`config.mk`:
```
export PLATFORM = ihp-sg13g2
export DESIGN_NAME = interval_timer
export DESIGN_NICKNAME = d
export VERILOG_FILES = /design/src/rtl/timer_pkg.sv /design/src/rtl/tick_prescaler.sv /design/src/rtl/interval_timer.sv
export SDC_FILE = /design/constraint.sdc
export NUM_CORES = 1
export LEC_CHECK = 0
export BUFFER_PORTS_ARGS = -buffer_cell sg13g2_buf_4
export CORE_MARGIN = 24
export CORE_UTILIZATION = 40
export CTS_BUF_LIST = sg13g2_buf_4 sg13g2_buf_8 sg13g2_buf_16
export CTS_CLUSTER_DIAMETER = 200
export DETAILED_ROUTE_END_ITERATION = 6
export GPL_TIMING_DRIVEN = 0
export HOLD_SLACK_MARGIN = 0.05
export PLACE_DENSITY = 0.57
export REMOVE_ABC_BUFFERS = 1
export SLEW_MARGIN = 10
export SYNTH_ARGS = -nofsm -noshare
export SYNTH_HDL_FRONTEND = slang
export SYNTH_SLANG_ARGS = --single-unit
```
`constraint.sdc`:
```
create_clock -name clk -period 2.4 [get_ports clk]
set_clock_uncertainty 0.2 [all_clocks]
set_input_delay 0.24 -clock clk [delete_from_list [all_inputs] [get_ports clk]]
set_output_delay 0.24 -clock clk [all_outputs]
set_load 0.02 [all_outputs]
```
`src/rtl/timer_pkg.sv`:
```
// Shared types and constants for the interval timer.
package timer_pkg;

    typedef enum logic [1:0] {
        StIdle = 2'd0,
        StRun  = 2'd1,
        StDone = 2'd2
    } state_e;

    localparam logic MODE_PERIODIC = 1'b0;
    localparam logic MODE_ONESHOT  = 1'b1;

endpackage

```
`src/rtl/tick_prescaler.sv`:
```
// Divides clk into a base tick: ce is high for one cycle every PRESCALE enabled cycles.
module tick_prescaler #(
    parameter int unsigned PRESCALE = 50_000,
    parameter int unsigned PRE_W    = 16
) (
    input  logic clk,
    input  logic rst_n,
    input  logic clr,
    input  logic en,
    output logic ce
);

    localparam logic [PRE_W-1:0] LastVal = PRE_W'(PRESCALE - 1);

    logic [PRE_W-1:0] r_cnt;

    assign ce = en && (r_cnt == LastVal);

    // Prescaler count: clear has priority, otherwise wrap at PRESCALE-1 while enabled.
    always_ff @(posedge clk or negedge rst_n) begin
        if (!rst_n) begin
            r_cnt <= '0;
        end else if (clr) begin
            r_cnt <= '0;
        end else if (en) begin
            if (r_cnt == LastVal) begin
                r_cnt <= '0;
            end else begin
                r_cnt <= r_cnt + 1'b1;
            end
        end
    end

endmodule

```
`src/rtl/interval_timer.sv`:
```
// Programmable interval timer: prescaled base tick, periodic/one-shot down-counter,
// expiry pulse, square wave and remaining-count readout.
module interval_timer
    import timer_pkg::*;
#(
    parameter int unsigned PRESCALE = 50_000,
    parameter int unsigned PRE_W    = 16,
    parameter int unsigned CNT_W    = 16
) (
    input  logic             clk,
    input  logic             rst_n,
    input  logic             start,
    input  logic             stop,
    input  logic             mode,
    input  logic [CNT_W-1:0] period,
    output logic             tick_o,
    output logic             wave_o,
    output logic [CNT_W-1:0] count_o,
    output logic             busy,
    output logic             done
);

    localparam logic [CNT_W-1:0] CntOne = CNT_W'(1);

    state_e           r_state;
    state_e           w_state_next;
    logic             r_tick;
    logic             r_wave;
    logic             r_mode;
    logic [CNT_W-1:0] r_count;

    logic w_run;
    logic w_ce;
    logic w_start_ok;
    logic w_clr;
    logic w_expire;

    assign w_run      = (r_state == StRun);
    // A start with a zero period is ignored outright.
    assign w_start_ok = start && (period != '0);
    assign w_clr      = stop || w_start_ok;
    assign w_expire   = w_ce && (r_count == CntOne);

    tick_prescaler #(
        .PRESCALE (PRESCALE),
        .PRE_W    (PRE_W)
    ) u_prescaler (
        .clk   (clk),
        .rst_n (rst_n),
        .clr   (w_clr),
        .en    (w_run),
        .ce    (w_ce)
    );

    // State register.
    always_ff @(posedge clk or negedge rst_n) begin
        if (!rst_n) begin
            r_state <= StIdle;
        end else begin
            r_state <= w_state_next;
        end
    end

    // Next state: stop beats start beats expiry.
    always_comb begin
        w_state_next = r_state;
        if (stop) begin
            w_state_next = StIdle;
        end else if (w_start_ok) begin
            w_state_next = StRun;
        end else if (w_expire && (r_mode == MODE_ONESHOT)) begin
            w_state_next = StDone;
        end
    end

    // Interval counter, latched mode, expiry pulse and square wave.
    always_ff @(posedge clk or negedge rst_n) begin
        if (!rst_n) begin
            r_tick  <= 1'b0;
            r_wave  <= 1'b0;
            r_mode  <= MODE_PERIODIC;
            r_count <= '0;
        end else begin
            r_tick <= 1'b0;
            if (stop) begin
                // Halt: count and wave hold their values.
            end else if (w_start_ok) begin
                r_count <= period;
                r_mode  <= mode;
            end else if (w_ce) begin
                if (w_expire) begin
                    r_tick <= 1'b1;
                    r_wave <= ~r_wave;
                    if (r_mode == MODE_ONESHOT) begin
                        r_count <= '0;
                    end else if (period != '0) begin
                        r_count <= period;
                    end
                end else if (r_count > CntOne) begin
                    r_count <= r_count - CntOne;
                end
            end
        end
    end

    assign tick_o  = r_tick;
    assign wave_o  = r_wave;
    assign count_o = r_count;
    assign busy    = w_run;
    assign done    = (r_state == StDone);

endmodule

```
# Word level (Yosys, flattened, before mapping)
# Index checks and enable logic that the tools add are counted.
# totals
register_bits	37
out_inout_bits	20
word_cells	46
input_bits	21
# classes
bitwise	3
n_reduce_logical	13
n_addsub	2
order_cmp	1
mux	16
eq_ne	5
# ops
op	n
2-to-1 mux 16 bit	9
adder 16 x 1 -> 16 bit (second input constant)	1
equality test 16 x 1 -> 1 bit (second input constant)	1
equality test 16 bit (second input constant)	1
> comparator 16 x 1 -> 1 bit (second input constant)	1
nonzero test 16 bit	1
subtractor 16 x 1 -> 16 bit (second input constant)	1
AND reduction 4 bit	2
2-to-1 mux 2 bit	3
nonzero test 3 bit	2
logical AND 1 bit	4
2-to-1 mux 1 bit	4
!= test 4 x 3 -> 1 bit (second input constant)	1
nonzero test 2 bit	2
NOT 1 bit	3
equality test 2 x 1 -> 1 bit (second input constant)	1
equality test 2 bit (second input constant)	1
AND reduction 2 bit	1
logical OR 1 bit	1

# Longest topological paths before layout
# Gate-level depths: netlist (run 1).
# logic_depth
depth_word	7
depth_mapped	10

# Hierarchy
# Synthesis (run 1) repeated with hierarchy kept, for this count alone.
# hier_totals
cells_unflattened	274
area_unflattened_um2	4076.4
# by_module_without_submodules
module	instances	seq_area_each_um2	area_per_inst_um2	cells_per_inst
interval_timer	1	1028.8	2385.4	167
tick_prescaler	1	783.8	1691.0	107

# Worst setup path after synthesis (run 1)
# No wires, ideal clock.
# synth_path
path_type	register to register
from	reg u_prescaler.r_cnt[0]
to	reg r_count[5] (netlist: count_o[5])
path_stages_with_launch	9
setup_time_ns	0.117
path_slack_ns	0.752
arrival_ns	1.331
synth_period_minus_slack_ns	1.648
path_cell_list	dfrbpq_1 and4_1 buf_2 nand4_1 nor4_2 a21o_2 buf_8 a21o_1 a21o_1
# synth_via
elab_chain_cells	6
elab_cells_between_ends	10
# synth_rtl
element	line_no	source
start, declared	tick_prescaler.sv:15	logic [PRE_W-1:0] r_cnt;
start signal, assigned	tick_prescaler.sv:29	r_cnt <= r_cnt + 1'b1;
equality test 16 bit *	tick_prescaler.sv:17	assign ce = en && (r_cnt == LastVal);
logical AND 1 bit *	tick_prescaler.sv:17	
logical AND 1 bit	interval_timer.sv:42	assign w_expire = w_ce && (r_count == CntOne);
2-to-1 mux 16 bit	interval_timer.sv:91	if (w_expire) begin
2-to-1 mux 16 bit	interval_timer.sv:90	end else if (w_ce) begin
2-to-1 mux 16 bit	interval_timer.sv:87	end else if (w_start_ok) begin
end signal, assigned	interval_timer.sv:88	r_count <= period;
end signal, assigned	interval_timer.sv:97	r_count <= period;
end signal, assigned	interval_timer.sv:100	r_count <= r_count - CntOne;
end, declared	interval_timer.sv:30	logic [CNT_W-1:0] r_count;
# Mark *: on every way between the ends. The rest lies on a longest branch, timed or not. The select of a mux whose other input is x is not followed.
# A chain may end at the register's enable or synchronous reset.

# Worst setup path in the final report (run 1)
# layout_path
from	in period[11]
to	reg r_count[6] (netlist: count_o[6])
# layout_via
elab_chain_cells	4
elab_cells_between_ends	7
# layout_rtl
element	line_no	source
start, declared	interval_timer.sv:15	input logic [CNT_W-1:0] period,
nonzero test 16 bit *	interval_timer.sv:40, interval_timer.sv:96	
logical AND 1 bit	interval_timer.sv:40	assign w_start_ok = start && (period != '0);
!= test 4 x 3 -> 1 bit (no line), or another cell as far along	--	
AND reduction 4 bit (no line)	--	
# Mark *: on every way between the ends. The rest lies on a longest branch, timed or not.

==> out/metrics.cfg, run 1 <==
[routing]
drt_iter0_markers = 126
ant_nets = 0
drc = 0
dr_wl_metal4_microns = 109
drt_wl_total_mm = 9.99
post_drt_wl_per_cell_microns = 27.4
wl_metal2_mm = 5.02
dr_wl_metal3_mm = 4.86
first_pass_iters = 4
num_vias = 2318
vias_per_cell = 6.37

[sta]
drv_fanout = 0
fin_setup_tns_ps = 0
hold_violations = 0
rsz0062_at_grt = false
slew_headroom = 0.860
fin_crit_sh = 0.958
slew_viol_final = 0
max_freq_mhz = 435
tightest_slew_ps = 351
setup-violations-final = 0
fin_crit_ps = 2300

[final_layout]
fin_area_sq_um = 5280
final_util = 0.521
final_nets = 384
stdcell_count = 364
diodes = 0
fillCellCount = 614
area_growth_syn_to_layout_pct = 23.5
drive_gt1_frac = 0.176

[synthesis]
synth_area_sq_um = 4280
syn_inst = 286
seq_area_frac_synth = 0.424
synthFlopType = dfrbpq_1
synth-xor-area-share = 0.0373
ys_warn_count = 1
synth_area_leaders = dfrbpq_1 (42%), nor2_1 (6.1%), a21o_1 (4.2%)
synth-compound-area-share = 0.148
yosys.area.top_type = dfrbpq_1
syn_avg_cell_area_sq_um = 15.0
synth_top_area_frac = 0.424
synth_mux_area_frac = 0.0254
synthSimpleGateAreaFrac = 0.324
ys_ff_latch = 37
synth_cell_types = 32
synth_comb_area_leader = simple AND/OR/NAND/NOR gates

[min_path]
whs_endpoint = count_o[4]
min_path_cells = 3
hold_path_class = in2reg
hold_start = period[4]

[floorplan]
rows = 26
dieArea_sq_um = 22900
coreArea_sq_um = 10100
num_tap_cells = 0
die_x_microns = 151
start_util = 0.422
dieHeight_microns = 151
ios = 41

[clock_network]
cts_tree = built
cts_buffers = 9
cts.sinks = 37
cts-root-buf = buf_4
clk_path_buf_depth = 2
clk_latency_ps = 230
htree_levels = 3
path_clk_slew_ps = 50

[setup_path]
setup.worst_path.class = in2reg
required_ps = 2290
worstPathMaxFanout = 8
timing.rr.start = r_state[1]
cp.arrival_ps = 2180
r2r_slack_ps = 190
r2r-end = count_o[6]
end_kind = register
worstRegToRegCells = 10
start_kind = input pin

[place]
place_inst = 339
gp_congestion = 0.498
dp_hpwl_mm = 7.75
io_buffers = 40
place_area_sq_um = 4920

[flow_run]
maxCapViolCount = 0

[global_routing]
grt_max_degree = 9
grt_pass1_wl_mm = 15.9
track_usage = 0.0595
antenna_found_initial = 0
gr-total-overflow = 0
grt_pass1_vias = 2464

[power]
power_mw = 1.46
ir_drop_mv = 2.71
p_per_area_nw_per_um2 = 277
leakage_nw = 326

[run_status]
status = finished, final reports clean

how the worst max path moves through the flow:
stage | depth (start not counted) | slack [ps] | start | end
2_1_floorplan | 8 | 430 | r_state[1] | count_o[3]
3_3_place_gp | 8 | -220 | r_state[1] | count_o[3]
3_5_place_dp | 10 | 3 | period[7] | count_o[6]
4_1_cts | 11 | 10 | period[11] | count_o[6]
5_1_grt | 10 | 2 | r_state[1] | count_o[6]
6_report | 12 | 100 | period[11] | count_o[6]
cell type report:
| class | instances | area, sq um | area share |
|---|---|---|---|
| clock buffers | 9 | 131 | 0.0247 |
| clock inverters | 3 | 16.3 | 0.00309 |
| inverters | 13 | 72.6 | 0.0137 |
| multi-input cells | 225 | 2300 | 0.434 |
| flip-flops and latches | 37 | 1810 | 0.343 |
| repair buffers | 77 | 956 | 0.181 |
placed cells by master (no fill, tap or decap), types with 11 or more instances in the layout:
cell type and instances:
a21o_1 14, a21oi_1 11, and2_1 12, buf_1 22, buf_4 49, dfrbpq_1 37, dlygate4sd3_1 11, inv_1 15
nand2_1 23, nand3_1 18, nor2_1 36, nor3_1 14, o21ai_1 17
metrics by stage:
stage / hold slack, ps / setup WS [ps]
finish: 74.5 / 101
global route: 63.0 / 2.42
CTS: 65.9 / 9.84
detailed placement: 72.5 / 3.50
global placement: 70.8 / -219
floorplan: 79.2 / 429
critical path, cell delays in order:
cell           delay [ps]
dlygate4sd3_1         360
buf_4                  80
nor4_1                120
nand4_1               250
buf_1                 140
nor3_1                110
a221oi_1              110
buf_2                 160
buf_2                 140
or2_1                 160
buf_2                 150
a221oi_1              150
sequential cells by signal, summed over array words and instances (netlist names):
name / flops
count_o: 16
r_mode: 1
r_state: 2
tick_o: 1
u_prescaler.r_cnt: 16
wave_o: 1
cells by family (layout without fill, tap and decap cells):
logic type | Yosys count | count (layout)
flops | 37 | 37
compound gates | 58 | 58
simple gates | 150 | 150
buf+inv | 24 | 102
mux | 6 | 6
xor+xnor | 11 | 11
layer usage:
layer	vias to the layer above	part of all wire	global-route usage
Metal4	0	0.011	0
Metal3	30	0.49	0.0995
Metal5	-	0	0
Metal1	1207	-	-
Metal2	1081	0.50	0.143
cell usage after synthesis (9+ instances only):
cell type  instances
xor2_1             9
nand4_1            9
a21oi_1           11
and2_1            12
inv_1             12
o21ai_1           17
a22oi_1            9
nor3_1            14
nand2_1           23
nor4_1             9
nor2_1            36
a21o_1            14
nand3_1           18
dfrbpq_1          37
power by group:
| group | switching, mW | total, mW | internal (mW) |
|---|---|---|---|
| sequential | 0.0340 | 0.915 | 0.881 |
| clock | 0.153 | 0.295 | 0.141 |
| combinational | 0.134 | 0.255 | 0.121 |
| total | 0.322 | 1.46 | 1.14 |
repair_timing:
item / in CTS / in global routing
gates resized for setup: 0 / 5
setup endpoints to repair: 0 / 11
endpoints found under the hold margin: 11 / 0
hold buffers: 11 / 0
setup buffers: 0 / 2
Power figures use the tool's default switching activity.
==> run 2: changes to the inputs <==
--- a/config.mk
+++ b/config.mk
@@ -14,8 +14,8 @@
 export GPL_TIMING_DRIVEN = 0
 export HOLD_SLACK_MARGIN = 0.05
 export PLACE_DENSITY = 0.57
-export REMOVE_ABC_BUFFERS = 1
 export SLEW_MARGIN = 10
 export SYNTH_ARGS = -nofsm -noshare
 export SYNTH_HDL_FRONTEND = slang
+export SYNTH_HIERARCHICAL = 1
 export SYNTH_SLANG_ARGS = --single-unit
==> run 2 against run 1 <==
  * First-iteration DRC count grew 31%
  * Total power grew 2.8%
  * Hold slack lost 18 ps
  * Critical path depth grew 1
  * Flip-flop and latch count is the same
  * Clock-buffer cell count is the same
  * Maximum frequency grew 2.3%
  * Sequential power grew 2.4%
  * Global-route usage grew 0.25 points
  * Sequential share of layout area grew 0.14 points
  * Routed wire length shrank 4.6%
==> out/metrics.cfg, run 2 <==
[sta]
fin_setup_tns_ps = 0
fin_crit_sh = 0.937
hold_violations = 0
setup-violations-final = 0
slew_headroom = 0.858
rsz0062_at_grt = false
slew_viol_final = 0
drv_fanout = 0
max_freq_mhz = 445
tightest_slew_ps = 357
fin_crit_ps = 2250

[power]
intPower_mw = 1.17
ir_drop_mv = 2.47
seq_power_share = 0.622
leakage_nw = 324
switchingPower_uw = 334
p_clk_frac = 0.198
p_per_area_nw_per_um2 = 286
switching_share = 0.222
pwr-share-comb = 0.179

[final_layout]
fillCellCount = 558
diodes = 0
final_nets = 385
area_growth_syn_to_layout_pct = 29.2
final_util = 0.532
layout_commonest_cell = buf_4
drive_gt1_frac = 0.178
final_cell_mix = buf_4 (50), dfrbpq_1 (36), inv_1 (29)

[floorplan]
rows = 26
ios = 41
num_tap_cells = 0
dieHeight_microns = 149
start_util = 0.412
coreArea_sq_um = 9910
die_x_microns = 149
dieArea_sq_um = 22200

[min_path]
whs_endpoint = count_o[12]
hold_path_class = in2reg
hold_start = period[12]
min_path_cells = 3

[setup_path]
setup.worst_path.class = reg2reg
worstRegToRegCells = 13
worstPathMaxFanout = 8
r2r-end = count_o[6]
crit_start = u_prescaler/r_cnt[2]
start_kind = register
end_kind = register
timing.rr.start = u_prescaler/r_cnt[2]
required_ps = 2310
cp.arrival_ps = 2160
r2r_slack_ps = 150

[global_routing]
grt_pass1_vias = 2384
antenna_found_initial = 0
grt_pass1_wl_mm = 15.2
grt_max_degree = 9
track_usage = 0.0619
gr-total-overflow = 0

[clock_network]
cts_tree = built
htree_levels = 3
path_clk_slew_ps = 40
clk_latency_ps = 230
cts_buffers = 9
cts.sinks = 37
clk_path_buf_depth = 2
cts-root-buf = buf_4

[synthesis]
ys_warn_count = 4
synth_mux_area_frac = 0.00890
syn_inst = 274
synthSimpleGateAreaFrac = 0.261
yosysMostFrequentCell = dfrbpq_1
synth-compound-area-share = 0.185
seq_area_frac_synth = 0.445
yosys-top-cells-count = dfrbpq_1 (37), inv_1 (27), o21ai_1 (27), nor2_1 (26), a21o_1 (19)
synth_cell_types = 30
synth_area_sq_um = 4080
synth_top_area_frac = 0.445
syn_nets = 295
synthFlopType = dfrbpq_1
synth_area_leaders = dfrbpq_1 (44%), o21ai_1 (6.0%), a21o_1 (5.9%)
ys_ff_latch = 37
yosys.area.top_type = dfrbpq_1
synth_comb_area_leader = simple AND/OR/NAND/NOR gates
syn_avg_cell_area_sq_um = 14.9
synth-xor-area-share = 0.0320

[place]
gp_congestion = 0.519
dp_hpwl_mm = 7.07
io_buffers = 40

[routing]
drt_wl_total_mm = 9.52
post_drt_wl_per_cell_microns = 26.1
vias_per_cell = 6.20
drc = 0
drt_iter0_markers = 165
ant_nets = 0
num_vias = 2263
first_pass_iters = 4

[run_status]
status = finished, final reports clean

[flow_run]
maxCapViolCount = 0

## run 2: changes by cell type in the layout (fill, tap and decap cells not counted), moves of 5 or more
| cell | delta |
|---|---|
| nand3_1 | -10 |
| nor2_1 | -10 |
| o21ai_1 | +10 |
| a21o_1 | +5 |
| nand2_1 | -6 |
| inv_1 | +14 |
| dlygate4sd3_1 | +6 |
| nor2b_1 | +6 |
| a221oi_1 | -5 |
| a22oi_1 | +6 |
## run 2: worst max-delay path, stage by stage (launching register included)
cell	delay, ps
dfrbpq_1	220
and4_1	200
buf_8	90
nand4_1	160
nor3_2	160
and2_1	130
and4_1	170
a22oi_1	90
a221oi_1	160
buf_4	160
buf_8	80
buf_2	120
a21o_1	130
o21ai_1	50
## run 2: timing repair
item	4_1_cts	5_1_grt
resized for setup	4	4
setup buffers	2	5
hold buffers	17	0
pin swaps	1	2
endpoints found under the setup margin	16	20
hold endpoints to repair	17	0
## run 2: worst max-delay path by stage
stage / slack, ps / end
4_1_cts: 20 / u_prescaler/r_cnt[13]
3_3_place_gp: -150 / count_o[8]
3_5_place_dp: -300 / count_o[6]
5_1_grt: 2 / count_o[5]
2_1_floorplan: 280 / count_o[2]
6_report: 150 / count_o[6]
## run 2: metal layers
metal	share of wire	up-vias	global-route usage	wire length, microns
Metal3	0.44	56	0.0963	4190
Metal4	0.032	0	0.00251	301
Metal5	0	-	0	0
Metal1	-	1177	-	-
Metal2	0.53	1030	0.156	5030
## run 2: logic make-up after synthesis
group                  count (synthesis)
AND/OR/NAND/NOR                      115
AO/OA/AOI/OAI                         72
buffers and inverters                 39
flip-flops                            37
XOR/XNOR                               9
multiplexers                           2
## run 2: final cells by class
class / count / area [sq um] / area share
buffer: 12 / 131 / 0.0248
clock buffer: 9 / 131 / 0.0248
clock inverter: 3 / 16.3 / 0.00310
inverter: 27 / 152 / 0.0289
multi-input combinational: 198 / 2000 / 0.379
sequential: 37 / 1810 / 0.344
timing repair buffer: 79 / 1030 / 0.195
## run 2: power groups by stage
stage	Sequential [mW]	Clock [mW]	Combinational, mW
5_1_grt	0.943	0.331	0.296
6_report	0.937	0.299	0.270
2_1_floorplan	0.963	0	0.100
3_3_place_gp	0.947	0	0.246
4_1_cts	0.937	0.305	0.272
3_5_place_dp	0.947	0	0.252
## run 2: stage by stage
| step | cell area [sq um] | std cells | hold slack [ps] | setup WS (ps) | power (mW) |
|---|---|---|---|---|---|
| 2_1_floorplan | 4080 | 274 | 80.3 | 283 | 1.06 |
| 3_3_place_gp | 4660 | 314 | 73.0 | -152 | 1.19 |
| 3_5_place_dp | 4770 | 329 | 91.6 | -299 | 1.20 |
| 4_1_cts | 5220 | 360 | 58.8 | 24.7 | 1.51 |
| 5_1_grt | 5270 | 365 | 50.5 | 2.46 | 1.57 |
| 6_report | 5270 | 365 | 56.0 | 151 | 1.51 |
==> run 3: changes to the inputs <==
--- a/config.mk
+++ b/config.mk
@@ -6,14 +6,16 @@
 export NUM_CORES = 1
 export LEC_CHECK = 0
 export BUFFER_PORTS_ARGS = -buffer_cell sg13g2_buf_4
+export CELL_PAD_IN_SITES_DETAIL_PLACEMENT = 2
+export CELL_PAD_IN_SITES_GLOBAL_PLACEMENT = 2
 export CORE_MARGIN = 24
-export CORE_UTILIZATION = 40
+export CORE_UTILIZATION = 36
 export CTS_BUF_LIST = sg13g2_buf_4 sg13g2_buf_8 sg13g2_buf_16
 export CTS_CLUSTER_DIAMETER = 200
 export DETAILED_ROUTE_END_ITERATION = 6
 export GPL_TIMING_DRIVEN = 0
 export HOLD_SLACK_MARGIN = 0.05
-export PLACE_DENSITY = 0.57
+export PLACE_DENSITY = 0.78
 export SLEW_MARGIN = 10
 export SYNTH_ARGS = -nofsm -noshare
 export SYNTH_HDL_FRONTEND = slang
==> run 3 against run 2 <==
  * Final cell count up 0.82%
  * Routed wire length up 23%
  * Register-to-register slack about the same
  * Cell area up 1.2%
  * Sequential share of layout area down 0.41 points
  * Via count up 1.9%
  * Clock power about the same
  * Largest cell class unchanged
  * Worst setup slack worse by 12 ps
  * Hold slack better by 39 ps
==> out/metrics.cfg, run 3 (synthesis gave the netlist of run 2 again) <==
[clock_network]
htree_levels = 3
path_clk_slew_ps = 50
cts.sinks = 37
cts_buffers = 9
clk_path_buf_depth = 2
cts_tree = built
cts-root-buf = buf_4
clk_latency_ps = 230

[global_routing]
track_usage = 0.0697
gr-total-overflow = 0
grt_pass1_wl_mm = 18.3
antenna_found_initial = 0
grt_pass1_vias = 2580
grt_max_degree = 9

[sta]
drv_fanout = 0
tightest_slew_ps = 397
slew_viol_final = 0
fin_crit_ps = 2260
hold_violations = 0
setup-violations-final = 0
fin_setup_tns_ps = 0
rsz0062_at_grt = false
max_freq_mhz = 442
slew_headroom = 0.842
fin_crit_sh = 0.942

[flow_run]
maxCapViolCount = 0

[power]
intPower_mw = 1.17
leakage_nw = 367
switchingPower_uw = 345
seq_power_share = 0.617
p_clk_frac = 0.196
p_per_area_nw_per_um2 = 285
power_mw = 1.52
switching_share = 0.227
pwr-share-comb = 0.187
ir_drop_mv = 3.13

[floorplan]
die_x_microns = 154
dieHeight_microns = 154
coreArea_sq_um = 10800
ios = 41
num_tap_cells = 0
rows = 27
dieArea_sq_um = 23800
start_util = 0.377

[setup_path]
start_kind = register
end_kind = register
setup.worst_path.class = reg2reg
cp.arrival_ps = 2170
r2r_slack_ps = 140
timing.rr.start = u_prescaler/r_cnt[2]
required_ps = 2310
worstPathMaxFanout = 8
r2r-end = count_o[5]
worstRegToRegCells = 14

[final_layout]
stdcell_count = 368
diodes = 0
multi_input_area_sq_um = 2000
final_nets = 388
final_cell_mix = buf_4 (55), dfrbpq_1 (36), inv_1 (29)
regArea_sq_um = 1810
layout_commonest_cell = buf_4
drive_gt1_frac = 0.188
area_growth_syn_to_layout_pct = 30.8
fillCellCount = 707
fin_area_sq_um = 5330

[routing]
dr_wl_metal3_mm = 4.85
post_drt_wl_per_cell_microns = 31.9
wl_metal2_mm = 6.65
drc = 0
drt_wl_total_mm = 11.7
ant_nets = 0
num_vias = 2307
vias_per_cell = 6.27
dr_wl_metal4_microns = 222
top_layer_used = Metal4
drt_iter0_markers = 199
first_pass_iters = 4

[min_path]
hold_start = wave_o
whs_endpoint = wave_o
hold_path_class = reg2reg
min_path_cells = 1

[run_status]
status = finished, final reports clean

[place]
io_buffers = 40
place_inst = 329
dp_hpwl_mm = 8.40
place_area_sq_um = 4770
gp_congestion = 0.517

run 3: metrics by stage:
stage	worst slack [ps]	hold slack (ps)	utilization
final	139	94.9	0.492
after global routing	0.515	113	0.492
after CTS	29.7	98.2	0.485
after detailed placement	-417	84.5	0.440
after global placement	-185	73.9	0.430
after floorplan	283	80.3	-
run 3: area by class of cell:
| type | instances | area share |
|---|---|---|
| Inverter | 27 | 0.0279 |
| Clock buffer | 9 | 0.0245 |
| Buffer | 12 | 0.0259 |
| Timing Repair Buffer | 82 | 0.203 |
| Clock inverter | 3 | 0.00306 |
| Multi-Input combinational cell | 198 | 0.375 |
| Sequential cell | 37 | 0.340 |
run 3: critical path, cell delays in order (launching register included):
cell	delay, ps
dfrbpq_1	220
and4_1	200
buf_8	90
nand4_1	110
buf_4	110
nor3_2	110
and2_1	130
and4_1	180
a22oi_1	100
a221oi_1	190
buf_4	140
buf_8	70
buf_4	110
a21o_1	120
o21ai_1	50
run 3: how the worst max path moves through the flow:
| stage | slack (ps) | from | to | cells after the start |
|---|---|---|---|---|
| 5_1_grt | 0.5 | r_state[0] | count_o[5] | 14 |
| 6_report | 140 | u_prescaler/r_cnt[2] | count_o[5] | 14 |
| 4_1_cts | 30 | r_state[0] | count_o[5] | 14 |
| 3_3_place_gp | -190 | r_state[0] | count_o[4] | 12 |
| 3_5_place_dp | -420 | r_state[0] | count_o[5] | 14 |
| 2_1_floorplan | 280 | r_state[0] | count_o[2] | 12 |
run 3: what timing repair did:
item,4_1_cts,5_1_grt
hold endpoints to repair,18,0
gates resized for setup,6,8
pin swaps,1,4
setup buffers,2,7
hold buffers,18,0
setup endpoints to repair,16,22
run 3: power by group through the flow:
stage / Combinational [mW] / Sequential [mW] / Clock [mW]
4_1_cts: 0.280 / 0.938 / 0.309
3_5_place_dp: 0.260 / 0.948 / 0
2_1_floorplan: 0.100 / 0.963 / 0
5_1_grt: 0.313 / 0.945 / 0.337
3_3_place_gp: 0.248 / 0.947 / 0
6_report: 0.284 / 0.938 / 0.298
run 3: layer usage:
layer / up-vias / GRT usage
Metal1: 1180 / -
Metal2: 1096 / 0.183
Metal3: 31 / 0.103
Metal4: 0 / 0.00248
Metal5: - / 0
